### config.mk
export PLATFORM = asap7
export DESIGN_NAME = spi_receiver
export DESIGN_NICKNAME = d
export VERILOG_FILES = /design/src/rtl/spi_pkg.sv /design/src/rtl/sync2.sv /design/src/rtl/spi_receiver.sv
export SDC_FILE = /design/constraint.sdc
export NUM_CORES = 1
export LEC_CHECK = 0
export BUFFER_PORTS_ARGS = -buffer_cell BUFx4_ASAP7_75t_R
export CAP_MARGIN = 40
export CORE_MARGIN = 1.5
export CORE_UTILIZATION = 50
export CORNER = BC
export DETAILED_ROUTE_END_ITERATION = 16
export HOLD_SLACK_MARGIN = 2.0
export PLACE_DENSITY = 0.72
export SYNTH_ARGS = -nofsm -noshare
export SYNTH_HDL_FRONTEND = slang
export SYNTH_SLANG_ARGS = --single-unit
### constraint.sdc
# times in ps, capacitances in fF
create_clock -name clk_100 -period 245 [get_ports clk_100]
set_clock_uncertainty 15 [all_clocks]
set_input_delay 24.5 -clock clk_100 [delete_from_list [all_inputs] [get_ports clk_100]]
set_output_delay 24.5 -clock clk_100 [all_outputs]
set_load 1 [all_outputs]
### src/rtl/spi_pkg.sv
// Shared SPI definitions: receiver FSM states and the default link parameters
// used by both the transmitter and the receiver.
package spi_pkg;

    typedef enum logic {
        IDLE   = 1'b0,
        ACTIVE = 1'b1
    } spi_state_t;

    localparam int SPI_DATA_WIDTH = 8;
    localparam bit SPI_CS_POLAR   = 1'b0;
    localparam bit SPI_CPOL       = 1'b0;
    localparam bit SPI_CPHA       = 1'b0;

    // Modes 0 and 3 sample on the rising SCK edge, modes 1 and 2 on the falling one.
    function automatic logic sample_on_rising(input logic cpol, input logic cpha);
        return ~(cpol ^ cpha);
    endfunction

endpackage

### src/rtl/sync2.sv
// Two-flop synchronizer bringing one asynchronous SPI line into the system clock domain.
module sync2
    import spi_pkg::*;
#(
    parameter logic RST_VAL = 1'b0
) (
    input  logic clk,
    input  logic rst,
    input  logic d,
    output logic q
);

    logic meta;

    always_ff @(posedge clk) begin
        if (rst) begin
            meta <= RST_VAL;
            q    <= RST_VAL;
        end else begin
            meta <= d;
            q    <= meta;
        end
    end

endmodule

### src/rtl/spi_receiver.sv
// SPI slave receiver: oversamples SCK/MOSI/CS with clk_100 and delivers complete
// words through a valid/ready handshake with sticky overrun and framing flags.
module spi_receiver
    import spi_pkg::*;
#(
    parameter int P_DATA_WIDTH = SPI_DATA_WIDTH,
    parameter bit P_CS_POLAR   = SPI_CS_POLAR,
    parameter bit P_CPOL       = SPI_CPOL,
    parameter bit P_CPHA       = SPI_CPHA
) (
    input  logic                    clk_100,
    input  logic                    s_rst,
    input  logic                    SCK,
    input  logic                    MOSI,
    input  logic                    CS,
    output logic [P_DATA_WIDTH-1:0] data,
    output logic                    valid,
    input  logic                    ready,
    output logic                    overrun,
    output logic                    frame_err,
    output logic                    busy
);

    localparam int                CNT_W       = $clog2(P_DATA_WIDTH + 1);
    localparam logic [CNT_W-1:0]  CNT_FULL    = CNT_W'(P_DATA_WIDTH);
    localparam logic              SAMPLE_RISE = sample_on_rising(P_CPOL, P_CPHA);

    logic sck_s;
    logic mosi_s;
    logic cs_s;
    logic sck_prev;

    spi_state_t state_q;
    spi_state_t state_d;

    logic [CNT_W-1:0]        bit_cnt;
    logic [P_DATA_WIDTH-1:0] shift_reg;

    logic sample_edge;
    logic cs_sel;
    logic word_done;
    logic cs_drop;

    sync2 #(.RST_VAL(P_CPOL)) u_sync_sck (
        .clk (clk_100),
        .rst (s_rst),
        .d   (SCK),
        .q   (sck_s)
    );

    sync2 #(.RST_VAL(1'b0)) u_sync_mosi (
        .clk (clk_100),
        .rst (s_rst),
        .d   (MOSI),
        .q   (mosi_s)
    );

    sync2 #(.RST_VAL(!P_CS_POLAR)) u_sync_cs (
        .clk (clk_100),
        .rst (s_rst),
        .d   (CS),
        .q   (cs_s)
    );

    assign sample_edge = SAMPLE_RISE ? (sck_s & ~sck_prev) : (~sck_s & sck_prev);
    assign cs_sel      = (cs_s == P_CS_POLAR);
    assign word_done   = (state_q == ACTIVE) && (bit_cnt == CNT_FULL);
    assign cs_drop     = (state_q == ACTIVE) && !cs_sel;
    assign busy        = (state_q == ACTIVE);

    always_ff @(posedge clk_100) begin
        if (s_rst) begin
            state_q <= IDLE;
        end else begin
            state_q <= state_d;
        end
    end

    always_comb begin
        state_d = state_q;
        case (state_q)
            IDLE:    if (cs_sel)  state_d = ACTIVE;
            ACTIVE:  if (!cs_sel) state_d = IDLE;
            default: state_d = IDLE;
        endcase
    end

    // A word that has just filled the counter is complete, so a CS release in
    // that cycle ends the frame cleanly instead of flagging a framing error.
    always_ff @(posedge clk_100) begin
        if (s_rst) begin
            sck_prev  <= P_CPOL;
            bit_cnt   <= '0;
            shift_reg <= '0;
            data      <= '0;
            valid     <= 1'b0;
            overrun   <= 1'b0;
            frame_err <= 1'b0;
        end else begin
            sck_prev <= sck_s;

            if (state_q == IDLE) begin
                bit_cnt <= '0;
            end else if (cs_drop) begin
                bit_cnt <= '0;
                if ((bit_cnt != '0) && !word_done) begin
                    frame_err <= 1'b1;
                end
            end else if (sample_edge) begin
                shift_reg <= P_DATA_WIDTH'({shift_reg, mosi_s});
                bit_cnt   <= word_done ? CNT_W'(1) : bit_cnt + 1'b1;
            end else if (word_done) begin
                bit_cnt <= '0;
            end

            if (word_done) begin
                if (!valid || ready) begin
                    data  <= shift_reg;
                    valid <= 1'b1;
                end else begin
                    overrun <= 1'b1;
                end
            end else if (valid && ready) begin
                valid <= 1'b0;
            end
        end
    end

endmodule

==> Yosys cells after proc, flatten, opt, wreduce, memory -nomap -nowiden <==
Cells that the tools add are included.
{ "word_totals": {"regBits": 31, "latchBits": 0, "mem_bits_rw": 0, "romBits": 0, "inputBits": 6, "output_inout_bits": 12, "n_memories": 0} }
{ "classes": {"n_addsub": 1, "n_mul": 0, "div": 0, "magnitude_cmp": 0, "n_eq_ne": 2, "shift": 0, "n_mux": 7, "bitwise": 5, "n_reduce_logical": 16} }
{ "ops": {"columns": ["operator", "n"], "rows": [
  ["4-bit 2-to-1 mux", 3],
  ["2-bit AND reduction", 3],
  ["3-bit AND reduction", 2],
  ["4-bit by 1-bit adder with 4-bit output (second input constant)", 1],
  ["4-bit == test (second input constant)", 1],
  ["1-bit logical AND", 4],
  ["1-bit 2-to-1 mux", 4],
  ["1-bit inverter", 4],
  ["2-bit nonzero test", 2],
  ["4-bit nonzero test", 1],
  ["3-bit OR reduction", 1],
  ["1-bit zero test", 2],
  ["2-bit by 1-bit != test with 1-bit output (second input constant)", 1],
  ["1-bit AND", 1],
  ["1-bit logical OR", 1]
]} }

==> Longest topological paths before layout <==
Gate-level depths: netlist of run 1.
{ "depth": {"ltp_word": 5, "depth_mapped": 6, "mapped_depth_nobuf": 4} }

==> Modules after synthesis <==
Synthesis of run 1 repeated with hierarchy kept, for this count alone.
{ "unflattened": {"cells_unflattened": 135, "hier_area_um2": 19.508} }
{ "by_module_without_submodules": {"columns": ["module", "instances", "cells_per_inst", "area_per_inst_um2", "seq_area_each_um2"], "rows": [
  ["spi_receiver", 1, 117, 16.665, 7.290],
  ["sync2 (u_sync_mosi ...)", 2, 6, 0.919, 0.583],
  ["sync2 (u_sync_cs)", 1, 6, 1.006, 0.583]
]} }

==> Least setup slack after synthesis of run 1 <==
OpenSTA, ideal clock, no wires.
{ "synth_timing": {"path_kind": "register to register", "start": "reg bit_cnt[0]", "end": "reg data[2]", "setup_time_ps": 10.1, "arrival_time_ps": 156.6, "setup_slack_ps": 63.3, "stages_incl_launch_ff": 7, "n_path_buf": 2, "synth_period_minus_slack_ps": 181.7, "path_cell_list": "DFFHQNx1 -> AND3x1 -> AND4x1 -> BUFx6f -> BUFx12f -> NAND2x1 -> OA211x2"} }
{ "synth_between": {"elab_chain_len": 3} }
{ "synth_rtl": {"columns": ["item", "line_no", "rtl"], "rows": [
  ["start: declaration", "spi_receiver.sv:36", "logic [CNT_W-1:0] bit_cnt;"],
  ["start signal: assignment", "spi_receiver.sv:111", "bit_cnt <= word_done ? CNT_W'(1) : bit_cnt + 1'b1;"],
  ["4-bit == test", "spi_receiver.sv:67", "assign word_done = (state_q == ACTIVE) && (bit_cnt == CNT_FULL);"],
  ["1-bit logical AND", "spi_receiver.sv:67", null],
  ["2-bit AND reduction (no line)", null, null],
  ["end signal: assignment", "spi_receiver.sv:118", "data <= shift_reg;"],
  ["end: declaration", "spi_receiver.sv:16", "output logic [P_DATA_WIDTH-1:0] data,"]
]} }
Every way passes these cells.
A chain may end at the register's enable or synchronous reset.

==> Final worst setup path of run 1 <==
{ "layout_timing": {"start": "reg bit_cnt[0]", "end": "reg data[6]"} }
The elaborated chain is that of the path after synthesis.

==> flow_summary.ini, run 1 <==
[die]
dieHeight_um = 8.88
die_w_um = 8.88
starting_utilization_of_the_core_area_pct = 52.2
design.portCount = 18
num_rows = 21
die_area_um2 = 78.8
core_region_area_um2 = 33.1

[logic_synthesis]
synth_top_cells_by_area = DFFHQNx1 52%, OA211x2 11%, NAND2x1 8.6%
synthesis.yosys.warnings = 1
basic_gate_share_of_the_synthesized_area_counting_and_or_nand_and_nor_cells_pct = 21.3
postSynthNetCount = 131
synthesis.area_um2 = 17.3
netlist_instances = 125
async_flop_share_pct = 0
syn-mean-instance-area_um2 = 0.138
yosysUniqueCellTypes = 23
synth_largest_type_area_fraction_pct = 52.3
ys_seq_elements = 31
post-synth-top-area-cell = DFFHQNx1
synthAdderAreaFrac_pct = 0
yosys.area_share.xor_xnor_pct = 0.928
yosys_most_used_dff = DFFHQNx1
combinational_family_with_the_most_area_after_synthesis = simple AND/OR/NAND/NOR gates
synth_compound_area_share_pct = 14.7
synth.yosys.seq_area_share_pct = 52.3

[worst_hold_path]
timing.hold.worst.class = in -> reg
min_from = ready
whs_endpoint = valid$_SDFFE_PP0P_
timing.hold.worst_path_depth = 4

[setup_path]
worst_r2r_endpoint = data[6]$_SDFFE_PP0P_
crit_path_end_kind = flip-flop
cpMaxStageDelayCell = AND4x1
cpLargestDelayFamily = simple AND/OR/NAND/NOR gates
required_ps = 259
crit_path_start_kind = flip-flop
worst_path_bufs_invs = 0
regToRegStartpoint = bit_cnt[0]$_SDFFE_PP0P_
worstPathCellList = AND3x1 -> AND4x1 -> OA211x2
worst-r2r-setup-slack_ps = 46
setup.worst_path.class = reg -> reg
max_stage_delay_ps = 62
worst_ep_arrival_time_ps = 213
critical_path.max_fanout = 16
reg2regPathDepth = 3

[power_and_ir_drop]
share_comb_of_total_power_pct = 3.6
power.switching_fraction_pct = 21.5
leakage_nw = 13.5
power.ir.vdd_worst_uv = 9070
switching_power_w = 0.0000724
share_seq_of_total_power_pct = 57.1
power.internal_w = 0.000265
p_clk_share_pct = 39.3
p_per_area_nw_per_um2 = 16100

[layout]
final_nets = 158
mostFrequentLayoutCell = DFFHQNx1
most_used_cells_in_the_layout_excluding_fill_and_tap_cells = 31 x DFFHQNx1, 23 x INVx1, 17 x NAND2x1, 17 x BUFx4, 16 x OA211x2
drive_gt1_share_pct = 40.5
n_antenna_cell = 0
layout.cell_area.non_filler_um2 = 21.0
area_growth_synth_to_finish_pct = 21.4

[timing]
rsz0062_at_grt = false
finalHoldViolations = 0
timing.max_slew.rel_slack_pct = 69.1
final_critical_path_time_including_i_o_delays_and_setup_ps = 199
worst_slew_pin_tran_ps = 98.7
finalMaxSlewViolations = 0
post-route-period-util_pct = 81.4
setup_violations = 0
tns_ps = 0
max_freq_mhz = 5010

[grt]
grt_util_m4_pct = 2.15
largest_net_degree_at_the_start_of_global_routing = 22
first_global_vias = 952
grt_remaining_overflow = 0
grt-busiest-layer = M2
use_m2_pct = 8.47
use_m3_pct = 7.12
aggregate_global_route_resource_usage_pct = 4.05
grt_first_pass_wirelength_um = 399

[route]
avgRoutedWirePerCell_um = 1.23
drcViolationCount = 0
route.final.wire_length_um = 239
detail_route.iter0.violations = 21
ant_nets = 0
viasPerCell = 5.30
vias = 1033
drt_first_pass_iters = 2

[placement]
placement.cell_area_um2 = 19.4
place_congestion = 0.475
placement.io_buffers = 17
place_hpwl_um = 166

[clock_tree]
ctsRootBufferMaster = BUFx2
post_cts_clock_slew_at_the_launch_and_capture_registers_of_the_worst_setup_and_hold_paths_ps = 21
cts_sink_count = 31
post_cts_hold_buffer_count = 9
cts.repair_timing.setup_buffer_count = 0
clock_latency_ps = 36
cts_repair_resize_count = 0
clock_path_buffers = 2
cts_max_level = 2
cts_tree = built
numCtsBuffers = 5

[flow_run]
max_capacitance_violation_count = 0

[run_status]
outcome = complete, no violations
-- worst max-delay path by stage --
stage                             from                   end  slack, ps  cells after the start
2_1_floorplan  bit_cnt[0]$_SDFFE_PP0P_  data[2]$_SDFFE_PP0P_         63                      6
3_3_place_gp   bit_cnt[0]$_SDFFE_PP0P_  data[5]$_SDFFE_PP0P_         46                      4
3_5_place_dp   bit_cnt[0]$_SDFFE_PP0P_  data[5]$_SDFFE_PP0P_         42                      4
4_1_cts        bit_cnt[0]$_SDFFE_PP0P_  data[6]$_SDFFE_PP0P_         45                      3
5_1_grt        bit_cnt[0]$_SDFFE_PP0P_  data[3]$_SDFFE_PP0P_         39                      3
6_report       bit_cnt[0]$_SDFFE_PP0P_  data[6]$_SDFFE_PP0P_         46                      3
-- worst register-to-register path, stage delays in order (launching register included) --
cell and delay, ps:
DFFHQNx1 53, AND3x1 26, AND4x1 62, OA211x2 35
-- layer usage --
layer  wire (um)  part of all wire (%)
M3           101                    42
M6             0                     0
M5            10                   4.2
M4            21                   8.8
M2           105                    44
M7             0                     0
-- cells by family (layout without fill, tap and decap cells) --
kind of cell           after synthesis  after routing
AO/OA/AOI/OAI                       22             22
buffers and inverters               31             59
XOR/XNOR                             1              1
flip-flops                          31             31
AND/OR/NAND/NOR                     40             40
-- cells in the mapped netlist, drive strengths merged, types with 2 or more instances --
library cell,count
DFFHQN,31
INV,24
NAND2,17
OA211,16
BUF,7
AND3,5
NOR2,5
AND2,4
OR3,3
AOI21,2
OA21,2
OAI21,2
OR2,2
-- cell type report --
| class | count | area [um2] |
|---|---|---|
| clock buffers | 7 | 0.714 |
| flip-flops and latches | 31 | 9.04 |
| multi-input cells | 63 | 6.37 |
| well taps | 42 | 1.22 |
| repair buffers | 27 | 2.46 |
| fillers | 173 | 12.1 |
| clock inverters | 1 | 0.0729 |
| inverters | 24 | 1.08 |
-- through the flow --
stage	power [W]	hold WS, ps	setup WS (ps)	instances	util (%)
finish	0.000337	9.27	45.5	195	63.4
global route	0.000345	7.10	38.6	195	63.4
CTS	0.000339	2.41	44.8	194	63.2
detailed placement	0.000209	15.9	42.2	177	58.8
global placement	0.000209	15.5	45.7	177	58.8
floorplan	0.000206	11.7	63.3	125	-
-- power by group through the flow --
stage                logic (W)  clock network [W]  registers, W
global placement    0.00000876                  0      0.000200
detailed placement  0.00000894                  0      0.000200
floorplan           0.00000610                  0      0.000200
global route         0.0000127           0.000140      0.000193
CTS                  0.0000117           0.000135      0.000193
finish               0.0000120           0.000132      0.000193
Note: power is estimated with default switching activity, not from simulation.
==> run 2, diff against run 1 <==
--- a/config.mk
+++ b/config.mk
@@ -12,7 +12,7 @@
 export CORNER = BC
 export DETAILED_ROUTE_END_ITERATION = 16
 export HOLD_SLACK_MARGIN = 2.0
-export PLACE_DENSITY = 0.72
+export PLACE_DENSITY = 0.75
 export SYNTH_ARGS = -nofsm -noshare
 export SYNTH_HDL_FRONTEND = slang
 export SYNTH_SLANG_ARGS = --single-unit
==> constraint.sdc (replaced) <==
# times in ps, capacitances in fF
create_clock -name clk_100 -period 165 [get_ports clk_100]
set_clock_uncertainty 15 [all_clocks]
set_input_delay 16.5 -clock clk_100 [delete_from_list [all_inputs] [get_ports clk_100]]
set_output_delay 16.5 -clock clk_100 [all_outputs]
set_load 1 [all_outputs]
==> run 2 against run 1 <==
  * Flip-flop and latch count did not move
  * Via count rose by 6.4%
  * Clock-buffer cell count rose by 1
  * Routed wire length rose by 4.6%
  * Sequential power rose by 48%
  * Non-clock buffer count rose by 8
  * Register-to-register slack got worse by 40 ps
  * Clock power rose by 29%
  * First-iteration DRC count rose by 33%
  * Power rose by 41%
  * Critical path type unchanged
==> flow_summary.ini, run 2 (synthesis results as in run 1) <==
[route]
drt_first_pass_iters = 2
drcViolationCount = 0
ant_nets = 0
viasPerCell = 5.41
route.final.wire_length_um = 250
detail_route.iter0.violations = 28
vias = 1099
avgRoutedWirePerCell_um = 1.23

[flow_run]
max_capacitance_violation_count = 0

[grt]
grt-busiest-layer = M2
use_m2_pct = 9.40
first_global_vias = 1063
grt_util_m4_pct = 2.52
aggregate_global_route_resource_usage_pct = 4.38
grt_remaining_overflow = 0
grt_first_pass_wirelength_um = 439
use_m3_pct = 7.88
largest_net_degree_at_the_start_of_global_routing = 21

[timing]
timing.max_slew.rel_slack_pct = 89.0
finalMaxSlewViolations = 0
finalHoldViolations = 0
max_freq_mhz = 6280
rsz0062_at_grt = false
tns_ps = 0
post-route-period-util_pct = 96.6
final_critical_path_time_including_i_o_delays_and_setup_ps = 159
worst_slew_pin_tran_ps = 35.3
setup_violations = 0

[die]
num_rows = 21
die_w_um = 8.88
die_area_um2 = 78.8
core_region_area_um2 = 33.1
starting_utilization_of_the_core_area_pct = 52.2
design.portCount = 18
dieHeight_um = 8.88

[setup_path]
setup.worst_path.class = reg -> reg
reg2regPathDepth = 5
crit_path_end_kind = flip-flop
worst-r2r-setup-slack_ps = 6
critical_path.max_fanout = 16
worst_ep_arrival_time_ps = 180
crit_path_start_kind = flip-flop
regToRegStartpoint = bit_cnt[2]$_SDFFE_PP0P_
worst_r2r_endpoint = data[2]$_SDFFE_PP0P_
required_ps = 186

[power_and_ir_drop]
power.switching_fraction_pct = 21.7
leakage_nw = 14.7
power.ir.vdd_worst_uv = 10000
p_per_area_nw_per_um2 = 22000
power.internal_w = 0.000373
share_comb_of_total_power_pct = 4.3
share_seq_of_total_power_pct = 59.9
p_clk_share_pct = 35.8
design_power_total_w = 0.000477
switching_power_w = 0.000103

[layout]
layout.cell_area.non_filler_um2 = 21.7
fillCellCount = 180
mostFrequentLayoutCell = DFFHQNx1
final_nets = 166
drive_gt1_share_pct = 44.7
most_used_cells_in_the_layout_excluding_fill_and_tap_cells = 29 x DFFHQNx1, 23 x INVx1, 17 x NAND2x1, 17 x BUFx4
final_core_util_pct = 65.6
finalNonFillerCells = 203
n_antenna_cell = 0
area_growth_synth_to_finish_pct = 25.6

[clock_tree]
clock_path_buffers = 2
cts_tree = built
cts.repair_timing.setup_buffer_count = 0
cts_max_level = 2
numCtsBuffers = 5
ctsRootBufferMaster = BUFx2
cts_sink_count = 31
post_cts_clock_slew_at_the_launch_and_capture_registers_of_the_worst_setup_and_hold_paths_ps = 21
clock_latency_ps = 37

[placement]
placement.cell_area_um2 = 20.3
placed_cells_incl_taps = 185
place_congestion = 0.480
place_hpwl_um = 187
placement.io_buffers = 17

[run_status]
outcome = complete, no violations

[worst_hold_path]
timing.hold.worst_path_depth = 4
timing.hold.worst.class = in -> reg
min_from = MOSI
whs_endpoint = u_sync_mosi.meta$_SDFF_PP0_
## run 2: cell types whose count changed in the layout (fill, tap and decap cells not counted)
cell and change:
BUFx3 +6, BUFx2 +1, DFFHQNx1 -2, BUFx4f +1, BUFx6f +2, BUFx12 -1, DFFHQNx2 +2, INVx3 -1
## run 2: metal layers
| layer | vias up | wire (um) |
|---|---|---|
| M1 | 467 | - |
| M2 | 565 | 102 |
| M3 | 54 | 115 |
| M4 | 13 | 25 |
| M5 | 0 | 7 |
| M6 | 0 | 0 |
| M7 | - | 0 |
## run 2: what timing repair did
item,in CTS,in global routing
endpoints found under the hold margin,9,0
resized for setup,0,0
hold buffers,10,0
## run 2: power groups by stage
| stage | Combinational [W] | Sequential, W | Clock (W) |
|---|---|---|---|
| 2_1_floorplan | 0.00000908 | 0.000297 | 0 |
| 3_3_place_gp | 0.0000154 | 0.000297 | 0 |
| 3_5_place_dp | 0.0000156 | 0.000297 | 0 |
| 4_1_cts | 0.0000208 | 0.000285 | 0.000173 |
| 5_1_grt | 0.0000217 | 0.000285 | 0.000183 |
| 6_report | 0.0000207 | 0.000285 | 0.000170 |
## run 2: worst max path at each step
stage                            startpoint                    to  slack, ps  cells after the start
finish              bit_cnt[2]$_SDFFE_PP0P_  data[2]$_SDFFE_PP0P_          6                      5
global route        bit_cnt[2]$_SDFFE_PP0P_  data[0]$_SDFFE_PP0P_          1                      5
floorplan           bit_cnt[2]$_SDFFE_PP0P_  data[2]$_SDFFE_PP0P_        -13                      6
global placement    bit_cnt[1]$_SDFFE_PP0P_  data[3]$_SDFFE_PP0P_          5                      5
CTS                 bit_cnt[2]$_SDFFE_PP0P_  data[0]$_SDFFE_PP0P_          7                      5
detailed placement  bit_cnt[2]$_SDFFE_PP0P_  data[0]$_SDFFE_PP0P_          2                      5
## run 2: final cells by class
class	count	area [um2]	area share (%)
multi-input combinational	63	6.37	29.4
timing repair buffer	35	3.28	15.1
tap	42	1.22	5.65
clock buffer	8	0.671	3.09
inverter	24	1.08	4.97
sequential	31	9.07	41.8
## run 2: worst max-delay path, stage by stage, from the launching register on
cell and delay (ps):
DFFHQNx1 43, AND3x1 22, AND4x1 24, BUFx6f 19, NAND2x1 7, OA211x2 25
## run 2: metrics by stage
step,setup WS (ps),hold WS [ps]
floorplan,-13.2,3.65
global placement,5.21,15.6
detailed placement,2.24,15.8
CTS,6.54,3.42
global route,1.42,2.61
finish,5.65,4.54
==> run 3, diff against run 2 <==
--- a/config.mk
+++ b/config.mk
@@ -11,7 +11,7 @@
 export CORE_UTILIZATION = 50
 export CORNER = BC
 export DETAILED_ROUTE_END_ITERATION = 16
-export HOLD_SLACK_MARGIN = 2.0
+export HOLD_SLACK_MARGIN = 6.0
 export PLACE_DENSITY = 0.75
 export SYNTH_ARGS = -nofsm -noshare
 export SYNTH_HDL_FRONTEND = slang
==> run 3 against run 2 <==
  * Routed wire length increased by 2.4%
  * Non-clock buffer count grew 5
  * Critical endpoint is now data[3]$_SDFFE_PP0P_
  * Register-to-register slack about the same
==> flow_summary.ini, run 3 (synthesis results as in run 1) <==
[run_status]
outcome = complete, no violations

[clock_tree]
cts_tree = built
clock_path_buffers = 2
numCtsBuffers = 5
cts_max_level = 2
clock_latency_ps = 37
ctsRootBufferMaster = BUFx2
cts_repair_resize_count = 0
post_cts_clock_slew_at_the_launch_and_capture_registers_of_the_worst_setup_and_hold_paths_ps = 21
cts_sink_count = 31
cts.repair_timing.setup_buffer_count = 0

[layout]
area_growth_synth_to_finish_pct = 27.7
final_nets = 171
n_antenna_cell = 0
mostFrequentLayoutCell = DFFHQNx1
most_used_cells_in_the_layout_excluding_fill_and_tap_cells = 29 x DFFHQNx1, 23 x INVx1, 21 x BUFx2, 17 x NAND2x1, 17 x BUFx4
layout.cell_area.non_filler_um2 = 22.1
drive_gt1_share_pct = 46.4

[grt]
largest_net_degree_at_the_start_of_global_routing = 21
first_global_vias = 1092
grt_first_pass_wirelength_um = 447
grt_remaining_overflow = 0
aggregate_global_route_resource_usage_pct = 4.45

[timing]
tns_ps = 0
post-route-period-util_pct = 96.6
final_critical_path_time_including_i_o_delays_and_setup_ps = 159
timing.max_slew.rel_slack_pct = 89.0
finalMaxSlewViolations = 0
setup_violations = 0
rsz0062_at_grt = false
worst_slew_pin_tran_ps = 35.3
finalHoldViolations = 0
max_freq_mhz = 6280

[setup_path]
setup.worst_path.class = reg -> reg
critical_path.max_fanout = 16
crit_path_start_kind = flip-flop
crit_path_end_kind = flip-flop
required_ps = 186
worst_ep_arrival_time_ps = 180

[route]
drt_first_pass_iters = 2
ant_nets = 0
drcViolationCount = 0
viasPerCell = 5.34
dr_wl_m4_um = 26
vias = 1111
avgRoutedWirePerCell_um = 1.23
top_layer = M5
m3WireLength_um = 120
wl_m2_um = 101
route.final.wire_length_um = 256
detail_route.iter0.violations = 27

[worst_hold_path]
timing.hold.worst.class = in -> reg

[placement]
placement.cell_area_um2 = 20.3
placement.io_buffers = 17
place_hpwl_um = 187
place_congestion = 0.480

[die]
design.portCount = 18
die_area_um2 = 78.8
starting_utilization_of_the_core_area_pct = 52.2
die_w_um = 8.88
core_region_area_um2 = 33.1
dieHeight_um = 8.88
num_rows = 21

[power_and_ir_drop]
p_per_area_nw_per_um2 = 21700
power.ir.vdd_worst_uv = 10000
leakage_nw = 15.0

[flow_run]
max_capacitance_violation_count = 0
## run 3: cell types whose count changed in the layout (fill, tap and decap cells not counted)
cell and delta:
BUFx2 +5
## run 3: stage by stage
step,total power (W),util (%),std cells,hold WS [ps],worst slack [ps]
6_report,0.000479,66.7,208,8.09,5.68
4_1_cts,0.000481,66.7,208,7.50,6.54
2_1_floorplan,0.000306,-,125,3.65,-13.2
3_5_place_dp,0.000312,61.4,185,15.8,2.24
5_1_grt,0.000492,66.7,208,7.68,1.42
3_3_place_gp,0.000312,61.4,185,15.6,5.21
## run 3: worst max-delay path, cell delays in order, from the launching register on
cell and delay [ps]:
DFFHQNx1 43, AND3x1 22, AND4x1 24, BUFx6f 19
NAND2x1 7, OA211x2 25
## run 3: per-layer routing
| layer | vias to the layer above | track usage, % |
|---|---|---|
| M6 | 0 | 0 |
| M2 | 565 | 9.40 |
| M4 | 13 | 2.52 |
| M5 | 0 | 1.83 |
| M3 | 56 | 8.20 |
| M7 | - | 0 |
| M1 | 477 | - |
## run 3: area by class of cell
type / instances / area, um2
Sequential cell: 31 / 9.07
Inverter: 24 / 1.08
Fill cell: 184 / 11.0
Timing Repair Buffer: 40 / 3.65
Multi-Input combinational cell: 63 / 6.37
Clock buffer: 8 / 0.671
Tap cell: 42 / 1.22
## run 3: timing repair
action,CTS,global route
hold endpoints to repair,9,0
hold buffers,15,0
endpoints found under the setup margin,0,0
## run 3: report_power, final
part / total (W) / leakage (nW) / switching [W] / internal [W]
logic: 0.0000223 / 9.41 / 0.00000906 / 0.0000133
registers: 0.000285 / 5.13 / 0.00000166 / 0.000284
clock network: 0.000171 / 0.435 / 0.0000935 / 0.0000774
total: 0.000479 / 15.0 / 0.000104 / 0.000374
## run 3: worst paths after layout
path | cells after the start | slack (ps) | from | to
setup / recovery | 5 | 6 | bit_cnt[2]$_SDFFE_PP0P_ | data[3]$_SDFFE_PP0P_
hold / removal | 4 | 8 | s_rst | u_sync_sck.q$_SDFF_PP0_
setup reg to reg | 5 | 6 | bit_cnt[2]$_SDFFE_PP0P_ | data[3]$_SDFFE_PP0P_
hold reg to reg | 1 | 16 | u_sync_cs.meta$_SDFF_PP1_ | u_sync_cs.q$_SDFF_PP1_
